`src/rtl/his_builder_fsm.sv`:
```
// ============================================================================
// his_builder_fsm : per-pixel coarse histogram builder and peak finder (dToF).
// Optional macro HISB_IGNORE_SAT_EN: all-ones word is a no-photon marker.
// Revision: 1.0
// ============================================================================
`default_nettype none

module his_builder_fsm #(
    parameter int NP                = 10,
    parameter int PIXEL_NUM_PER_RAM = 3,
    parameter int HITS_PER_PIXEL    = 2,
    parameter int ACQ_NUM           = 2,
    parameter int BIN_BITS          = 4,
    parameter int CNT_W             = 8
) (
    input  logic          clk,
    input  logic          res,
    input  logic          wrEn,
    input  logic [NP-1:0] data,
    output logic [NP-1:0] peakResult [PIXEL_NUM_PER_RAM]
);

    localparam int NBINS = 1 << BIN_BITS;
    localparam int HIT_W = (HITS_PER_PIXEL > 1) ? $clog2(HITS_PER_PIXEL) : 1;
    localparam int PIX_W = (PIXEL_NUM_PER_RAM > 1) ? $clog2(PIXEL_NUM_PER_RAM) : 1;
    localparam int ACQ_W = (ACQ_NUM > 1) ? $clog2(ACQ_NUM) : 1;

    localparam logic [HIT_W-1:0]       C_HIT_LAST = HIT_W'(HITS_PER_PIXEL - 1);
    localparam logic [PIX_W-1:0]       C_PIX_LAST = PIX_W'(PIXEL_NUM_PER_RAM - 1);
    localparam logic [ACQ_W-1:0]       C_ACQ_LAST = ACQ_W'(ACQ_NUM - 1);
    localparam logic [BIN_BITS-1:0]    C_BIN_LAST = '1;
    localparam logic [CNT_W-1:0]       C_CNT_MAX  = '1;
    localparam logic [NP-BIN_BITS-1:0] C_CENTRE   = (NP-BIN_BITS)'(1) << (NP - BIN_BITS - 1);

    typedef enum logic [1:0] {
        ST_ACC  = 2'd0,
        ST_SCAN = 2'd1,
        ST_DONE = 2'd2
    } state_t;

    state_t              r_state;
    logic [HIT_W-1:0]    r_hit;
    logic [PIX_W-1:0]    r_pix;
    logic [ACQ_W-1:0]    r_acq;
    logic [BIN_BITS-1:0] r_scan_bin;
    logic [CNT_W-1:0]    r_cnt    [PIXEL_NUM_PER_RAM][NBINS];
    logic [CNT_W-1:0]    r_max    [PIXEL_NUM_PER_RAM];
    logic [BIN_BITS-1:0] r_maxbin [PIXEL_NUM_PER_RAM];

    logic [BIN_BITS-1:0] w_bin;
    logic                w_count_en;
    logic                w_data_unused;

    assign w_bin         = data[NP-1 -: BIN_BITS];
    assign w_data_unused = ^data[NP-BIN_BITS-1:0];

`ifdef HISB_IGNORE_SAT_EN
    assign w_count_en = (data != {NP{1'b1}});
`else
    assign w_count_en = 1'b1;
`endif

    always_ff @(posedge clk) begin
        if (res) begin
            r_state    <= ST_ACC;
            r_hit      <= '0;
            r_pix      <= '0;
            r_acq      <= '0;
            r_scan_bin <= '0;
            for (int p = 0; p < PIXEL_NUM_PER_RAM; p++) begin
                r_max[p]      <= '0;
                r_maxbin[p]   <= '0;
                peakResult[p] <= '0;
                for (int b = 0; b < NBINS; b++) begin
                    r_cnt[p][b] <= '0;
                end
            end
        end else begin
            case (r_state)
                ST_ACC: begin
                    if (wrEn) begin
                        if (w_count_en && (r_cnt[r_pix][w_bin] != C_CNT_MAX)) begin
                            r_cnt[r_pix][w_bin] <= r_cnt[r_pix][w_bin] + 1'b1;
                        end
                        // Pixel-major ordering: hit index is the fastest-moving.
                        if (r_hit == C_HIT_LAST) begin
                            r_hit <= '0;
                            if (r_pix == C_PIX_LAST) begin
                                r_pix <= '0;
                                if (r_acq == C_ACQ_LAST) begin
                                    r_acq      <= '0;
                                    r_scan_bin <= '0;
                                    r_state    <= ST_SCAN;
                                    for (int p = 0; p < PIXEL_NUM_PER_RAM; p++) begin
                                        r_max[p]    <= '0;
                                        r_maxbin[p] <= '0;
                                    end
                                end else begin
                                    r_acq <= r_acq + 1'b1;
                                end
                            end else begin
                                r_pix <= r_pix + 1'b1;
                            end
                        end else begin
                            r_hit <= r_hit + 1'b1;
                        end
                    end
                end
                ST_SCAN: begin
                    // Strictly-greater update keeps the lowest bin on ties.
                    for (int p = 0; p < PIXEL_NUM_PER_RAM; p++) begin
                        if (r_cnt[p][r_scan_bin] > r_max[p]) begin
                            r_max[p]    <= r_cnt[p][r_scan_bin];
                            r_maxbin[p] <= r_scan_bin;
                        end
                    end
                    r_scan_bin <= r_scan_bin + 1'b1;
                    if (r_scan_bin == C_BIN_LAST) begin
                        r_state <= ST_DONE;
                    end
                end
                ST_DONE: begin
                    for (int p = 0; p < PIXEL_NUM_PER_RAM; p++) begin
                        peakResult[p] <= (r_max[p] == '0) ? '0 : {r_maxbin[p], C_CENTRE};
                        for (int b = 0; b < NBINS; b++) begin
                            r_cnt[p][b] <= '0;
                        end
                    end
                    r_state <= ST_ACC;
                end
                default: r_state <= ST_ACC;
            endcase
        end
    end

endmodule

`default_nettype wire

```
`config.mk`:
```
export PLATFORM = ihp-sg13g2
export DESIGN_NAME = his_builder_fsm
export DESIGN_NICKNAME = d
export VERILOG_FILES = /design/src/rtl/his_builder_fsm.sv
export SDC_FILE = /design/constraint.sdc
export NUM_CORES = 1
export LEC_CHECK = 0
export BUFFER_PORTS_ARGS = -buffer_cell sg13g2_buf_2
export CAP_MARGIN = 25
export CORE_ASPECT_RATIO = 0.7
export CORE_UTILIZATION = 40
export DETAILED_ROUTE_END_ITERATION = 10
export PLACE_DENSITY = 0.54
export SLEW_MARGIN = 20
export SYNTH_ARGS = -nofsm -noshare
export SYNTH_HDL_FRONTEND = slang
export SYNTH_SLANG_ARGS = --single-unit
export TNS_END_PERCENT = 20
```
`constraint.sdc`:
```
create_clock -name clk -period 2.6 [get_ports clk]
set_input_delay 0.26 -clock clk [delete_from_list [all_inputs] [get_ports clk]]
set_output_delay 0.26 -clock clk [all_outputs]
set_load 0.01 [all_outputs]
```
# ---- Yosys cells after proc, flatten, opt, wreduce, memory -nomap -nowiden
# Memories as Yosys holds them, arrays and structs flattened. A register that Yosys moved wholly into a read port is not among the register bits.
# Index checks and enable logic that the tools add are counted.
# W data, S select, Z words.
dict set report totals {
  register_bits 40
  ram_bits 420
  input_bits 13
  elab_cells 231
  n_memories 3
}
# name depth word_bits rd rd_ports_with_merged_regs wr line_no
set memory_table {}
lappend memory_table {r_cnt 3 128 4 1 3 46} ;# logic [CNT_W-1:0] r_cnt [PIXEL_NUM_PER_RAM][NBINS];
lappend memory_table {r_max 3 8 3 0 3 47} ;# logic [CNT_W-1:0] r_max [PIXEL_NUM_PER_RAM];
lappend memory_table {r_maxbin 3 4 3 0 3 48} ;# logic [BIN_BITS-1:0] r_maxbin [PIXEL_NUM_PER_RAM];
dict set report op_classes {
  add_sub_neg 5
  magnitude_cmp 6
  n_eq_ne 10
  mux 125
  bitwise 62
  reduce_logical 12
}
# op n
set ops {}
lappend ops {{$mux W8} 63}
lappend ops {{$mux W128} 3}
lappend ops {{$bmux W8 S4} 4}
lappend ops {{$reduce_or A128 Y1} 1}
lappend ops {{$or A1 B1 Y1} 60}
lappend ops {{$mux W4} 10}
lappend ops {{$demux W8 S4} 1}
lappend ops {{$mux W1} 30}
lappend ops {{$mux W10} 3}
lappend ops {{$gt A8 B8 Y1} 3}
lappend ops {{$logic_not A8 Y1} 3}
lappend ops {{$mux W2} 9}
lappend ops {{$ge A5 B5 Y1 const B} 2}
lappend ops {{$ne A2 B2 Y1 const B} 5}
lappend ops {{$not A4 Y5} 2}
lappend ops {{$reduce_and A5 Y1} 2}
lappend ops {{$add A8 B1 Y8 const B} 1}
lappend ops {{$ne A8 B8 Y1 const B} 1}
lappend ops {{$pmux W4 S2} 1}
lappend ops {{$lt A5 B1 Y1 const B} 1}
lappend ops {{$add A4 B1 Y4 const B} 1}
lappend ops {{$eq A2 B2 Y1 const B} 2}
lappend ops {{$eq A4 B4 Y1 const B} 1}
lappend ops {{$pmux W2 S2} 1}
lappend ops {{9 further kinds} 10}

# ---- Longest topological paths before layout
# Gate-level depths: netlist of the first run.
dict set report depth {
  word_depth 12
  depth_mapped 18
}

# ---- Least setup slack after synthesis of the first run
# No wires, ideal clock.
dict set report synth_path {
  path_type {register to register}
  start {reg (tool-made name)}
  end {mem r_cnt[2][10] in the netlist's numbering}
  t_arrival_ns 2.064
  required_ns 2.478
  slack_ns 0.414
  path_stages_with_launch 17
  period_less_slack_ns 2.186
  cell_sequence {dfrbpq_1 -> buf_16 -> buf_16 -> buf_16 -> buf_16 -> buf_4 -> buf_2 -> mux4_1 -> mux4_1 -> mux4_1 -> inv_1 -> nor3_2 -> buf_8 -> buf_16 -> nor4_2 -> buf_4 -> mux2_1}
}
# item line_no
set synth_lines {}
lappend synth_lines {{end: declaration} 46}

==> results.cfg, run 1 <==
[floorplanning]
start_util_pct = 40.4
nWellTaps = 0
fp.coreArea_um2 = 152000
io-pin-count = 43
die_h_um = 363
dieArea_um2 = 183000
fp.dieW_um = 504
num_rows = 86

[global_route]
gr-total-overflow = 0
grt_pass1_wl_um = 226000
antenna_found_initial = 0
grt_pass1_vias = 24600
track_usage_pct = 11.4
grt_max_degree = 17

[timing]
hold_viol_final = 0
holdWs_ps = 291
slew_headroom_pct = 66.0
fmax_ghz = 0.390
finalSetupTns_ps = 0
tightest_slew_ps = 854
drv_slew = 0
post-route-period-util_pct = 98.5
drv_fanout = 2
setup_viol = 0
period_needed_ps = 2560
fin_worst_skew_ps = 13.8

[outcome]
violations = max-fanout violations
status = complete, but fails checks

[detailed_routing]
drt-metal2-wl_um = 71700
route.detailed.drc = 0
dr.first_iter.drc_count = 1055
top_layer_used = Metal5
wl_per_cell_um = 45.1
vias = 23000
route.antenna.remaining_nets = 0
metal3_length_um = 87800
routed_wl_um = 163000
metal4_length_um = 3860
drt-pass1-iter-count = 5
vias_per_cell = 6.36

[setup_path]
cp_max_fo = 8
crit_path_end_kind = flip-flop
cp.arrival_ps = 2790
cp_data_required_time_ps = 2830
critPathKind = flip-flop to flip-flop
critPathLaunchType = flip-flop

[yosys]
synth_most_common_cell = mux2_1
yosysSeqAreaShare_pct = 45.8
synth_warnings = 1
synth_seq_cells = 575
synth.lib_cells_used.distinct = 40
synthTopCellsByCount = 606 x mux2_1, 575 x dfrbpq_1, 420 x and2_1
syn_area_per_cell_um2 = 23.1
synth_ff_type = dfrbpq_1
synth_top_area_cell = dfrbpq_1
synth_top_area_share_pct = 45.8
synth.area.top_cells = dfrbpq_1 46%, mux2_1 18%, mux4_1 14%, and2_1 6.2%, buf_8 3.3%
syn_inst = 2657
syn-cell-area_um2 = 61500

[placed_design]
gp_congestion = 0.504
port_buffers = 21
dp_hpwl_um = 130000

[final_layout]
register_area_um2 = 28200
drive_gt1_share_pct = 13.7
fillCellCount = 8322
multiInputGateArea_um2 = 28500
area_growth_syn_to_layout_pct = 20.8
nets = 3631

[run]
drv_cap = 0

[clock_network]
root_buffer = buf_16
cts_htree_levels = 4
ctsHoldBuffers = 0
cts_tree = built
cts.sinks = 575
clock_path_buffers = 3
cts_buffers = 89
clkTransAtPathRegs_ps = 30
worstSkewPairLatency_ps = 350

[power_and_ir_drop]
ir_drop_mv = 5.99
p_leak_uw = 5.41
power_frac_seq_pct = 56.8
swShare_pct = 16.0
internal_power_uw = 17800
combPwrFrac_pct = 4.1
pwr-share-clk_pct = 39.1
p_per_area_nw_per_um2 = 285
switching_power_uw = 3390

[hold_path]
hp-class = flip-flop to flip-flop
[power groups by stage]
stage	Sequential, uW	Clock (uW)	Combinational, uW
floorplan	12100	0	557
global placement	12100	0	813
detailed placement	12100	0	820
CTS	12000	8320	824
global route	12000	8640	926
finish	12000	8300	866
[final timing paths]
kind                                 from           end  slack (ps)  cells after the start
worst min register to register      r_acq         r_acq         290                      2
worst max register to register  flip-flop  r_cnt[3][56]          40                     14
worst max-delay path            flip-flop  r_cnt[3][56]          40                     14
worst min-delay path                r_acq         r_acq         290                      2
[critical path, cell delays in order, from the launching register on]
cell	delay, ps
dfrbpq_2	220
buf_16	100
buf_8	80
buf_16	80
buf_2	110
mux2_1	170
mux4_1	220
nand2_1	60
nand3_1	130
nor4_2	190
buf_1	240
buf_1	260
buf_1	220
buf_1	220
mux2_1	140
[placed cells by master, fill, tap and decap left out, types with 3 or more instances in the layout]
cell type / n
or2_1: 15
buf_4: 43
dfrbpq_1: 574
or3_2: 9
xnor2_1: 17
a21oi_2: 4
a221oi_1: 7
buf_2: 116
nor2b_1: 15
nor2_1: 54
nand2_1: 49
nor4_2: 36
buf_8: 116
a21oi_1: 36
nand3_1: 13
inv_1: 44
tielo: 15
or4_1: 9
nand4_1: 5
a21o_1: 9
o21ai_1: 48
buf_16: 146
buf_1: 281
nand2b_1: 28
mux4_1: 230
or3_1: 3
nor4_1: 11
mux2_1: 606
tiehi: 575
nor3_2: 14
nand2_2: 5
a22oi_1: 44
nor3_1: 15
and2_1: 420
[routing by layer]
layer / track usage [%] / vias to the layer above
Metal1: - / 11500
Metal2: 22.9 / 10900
Metal3: 22.5 / 531
Metal4: 0.201 / 21
Metal5: 0 / -
[flip-flops by register name (all words and copies together), names as in the netlist, 2 cells and up, named ones only]
name,flops
r_state,2
r_pix,2
r_cnt,512
r_scan_bin,4
r_max,24
peakResult,15
r_maxbin,12
[through the flow]
stage	cell area, um^2	utilization [%]	power [uW]	setup slack, ps	instances
after floorplan	65800	-	12700	414	3245
after global placement	68900	45.3	12900	-268	3483
after detailed placement	68900	45.3	12900	-277	3484
after CTS	73700	48.4	21200	-6.23	3601
after global routing	74300	48.8	21600	-29.3	3625
final	74300	48.8	21200	37.9	3626
[cell families (layout without fill, tap and decap cells)]
| logic type | count (synthesis) | in the layout | synth area share, % |
|---|---|---|---|
| AOI/OAI and AO/OA | 148 | 148 | 2.44 |
| xor gates and xnor gates | 19 | 19 | 0.448 |
| buffers and inverters | 368 | 748 | 7.86 |
| DFF | 575 | 575 | 45.8 |
| muxes | 836 | 836 | 32.1 |
| other | 2 | 591 | 0.0236 |
| and+or+nand+nor | 709 | 709 | 11.3 |
[what timing repair did]
action	CTS	global route
setup buffers	19	28
endpoints found under the setup margin	371	431
pin swaps	25	35
gates resized for setup	11	49
[layout make-up]
type	count	area share, %
diodes	1	0.00732
tie cells	590	5.76
inverters	45	0.334
clock inverters	1	0.00732
flip-flops and latches	575	37.9
multi-input cells	1712	38.4
repair buffers	605	11.7
clock buffers	97	5.92
Power figures use the tool's default switching activity.
==> run 2: changes to the inputs <==
--- a/config.mk
+++ b/config.mk
@@ -10,6 +10,7 @@
 export CORE_ASPECT_RATIO = 0.7
 export CORE_UTILIZATION = 40
 export DETAILED_ROUTE_END_ITERATION = 10
+export MAX_ROUTING_LAYER = Metal4
 export PLACE_DENSITY = 0.54
 export SLEW_MARGIN = 20
 export SYNTH_ARGS = -nofsm -noshare
==> results.cfg, run 2 (synthesized netlist as in run 1, its figures left out) <==
[floorplanning]
io-pin-count = 43
fp.dieW_um = 504
dieArea_um2 = 183000
fp.coreArea_um2 = 152000
die_h_um = 363
start_util_pct = 40.4
num_rows = 86
nWellTaps = 0

[setup_path]
critPathLaunchType = flip-flop
cp_max_fo = 8
cp_data_required_time_ps = 2830
rrSetupSlack_ps = 70
cp.arrival_ps = 2760
ff2ff_path_depth = 18
crit_path_end_kind = flip-flop
critPathKind = flip-flop to flip-flop
r2r-end = r_cnt[1][45]

[placed_design]
placed_cell_area_um2 = 68900
port_buffers = 21
gp_congestion = 0.624
dp_hpwl_um = 130000
pre_cts_ws_ps = -277

[detailed_routing]
metal4_length_um = 3670
route.antenna.remaining_nets = 0
route.detailed.drc = 0
drt-metal2-wl_um = 72200
vias = 23000
routed_wl_um = 164000
vias_per_cell = 6.35
wl_per_cell_um = 45.2
metal3_length_um = 87800
dr.first_iter.drc_count = 1072
drt-pass1-iter-count = 5

[clock_network]
ctsHoldBuffers = 0
cts_tree = built
root_buffer = buf_16
cts.sinks = 575
clock_path_buffers = 3
cts_buffers = 89
worstSkewPairLatency_ps = 350
clkTransAtPathRegs_ps = 30
cts_htree_levels = 4

[hold_path]
hp-class = flip-flop to flip-flop
min-delay-start = r_acq
hold_depth = 2
holdPathEnd = r_acq

[final_layout]
nets = 3625
stdcell_area_um2 = 74200
largest-register = r_cnt
final_common_cell = mux2_1
drive_gt1_share_pct = 13.7
largest_registers = r_cnt x512, r_max x24, peakResult x15
area_growth_syn_to_layout_pct = 20.7
largest_register_ffs = 512
mostFrequentLayoutCells = 606 x mux2_1, 575 x tiehi, 574 x dfrbpq_1, 420 x and2_1, 277 x buf_1

[timing]
setup_ws_ps = 68.8
rsz0062_at_grt = true
period_needed_ps = 2530
fmax_ghz = 0.395
post-route-period-util_pct = 97.4
hold_viol_final = 0
setup_viol = 0
fin_worst_skew_ps = 15.3
tightest_slew_ps = 828
drv_fanout = 1
drv_slew = 0
slew_headroom_pct = 67.0

[global_route]
track_usage_pct = 15.7
antenna_found_initial = 0
grt_pass1_wl_um = 227000
grt_max_degree = 17
grt_pass1_vias = 24800
gr-total-overflow = 0

[power_and_ir_drop]
p_leak_uw = 5.42
ir_drop_mv = 6.04
finalPower_uw = 21200
p_per_area_nw_per_um2 = 286

[run]
drv_cap = 0

[outcome]
violations = max-fanout violations
status = complete, but fails checks
## run 2: layer usage
layer / part of all wire [%] / track usage [%] / vias to the layer above
Metal1: - / - / 11500
Metal2: 44 / 22.8 / 11000
Metal3: 54 / 22.5 / 462
Metal4: 2.2 / 0.293 / 0
Metal5: 0 / - / -
## run 2: through the flow
| stage | util (%) | hold slack (ps) | TNS, ps | instances |
|---|---|---|---|---|
| 3_5_place_dp | 45.3 | 280 | -47390 | 3484 |
| 4_1_cts | 48.4 | 265 | -12.8 | 3601 |
| 2_1_floorplan | - | 260 | 0 | 3245 |
| 6_report | 48.8 | 295 | 0 | 3620 |
| 3_3_place_gp | 45.3 | 274 | -42120 | 3483 |
| 5_1_grt | 48.8 | 279 | -262 | 3619 |
## run 2: final cells by class
type / instances / area (um^2)
repair buffers: 599 / 8590
inverters: 45 / 249
clock buffers: 97 / 4400
multi-input cells: 1712 / 28500
flip-flops and latches: 575 / 28200
clock inverters: 1 / 5.44
fillers: 8334 / 77900
diodes: 1 / 5.44
tie cells: 590 / 4280
## run 2: timing repair
item / CTS / global route
pin swaps: 25 / 36
setup buffers: 19 / 21
setup endpoints to repair: 371 / 440
resized for setup: 11 / 47
## run 2: worst max path at each step
stage,start,endpoint,slack [ps],cells after the start
detailed placement,flip-flop,r_cnt[0][41],-280,15
floorplan,flip-flop,r_cnt[2][10],410,16
CTS,flip-flop,r_cnt[0][72],-6,16
global route,flip-flop,r_cnt[1][47],-30,20
finish,flip-flop,r_cnt[1][45],70,18
global placement,flip-flop,r_cnt[0][42],-270,15
## run 2: power breakdown
part / switching [uW] / internal, uW
clock network: 2880 / 5420
registers: 15.4 / 12000
logic: 498 / 367
## run 2: critical path, cell delays in order (launching register included)
cell and delay (ps):
dfrbpq_2 220, buf_8 100, buf_4 120, buf_16 100, mux4_1 290, a22oi_1 120
a21o_1 170, nand4_1 170, nor2b_2 130, nand4_1 70, nor3_2 60, buf_8 90
buf_8 90, buf_16 80, buf_8 80, nor4_2 150, buf_2 140, buf_8 90
mux2_1 150
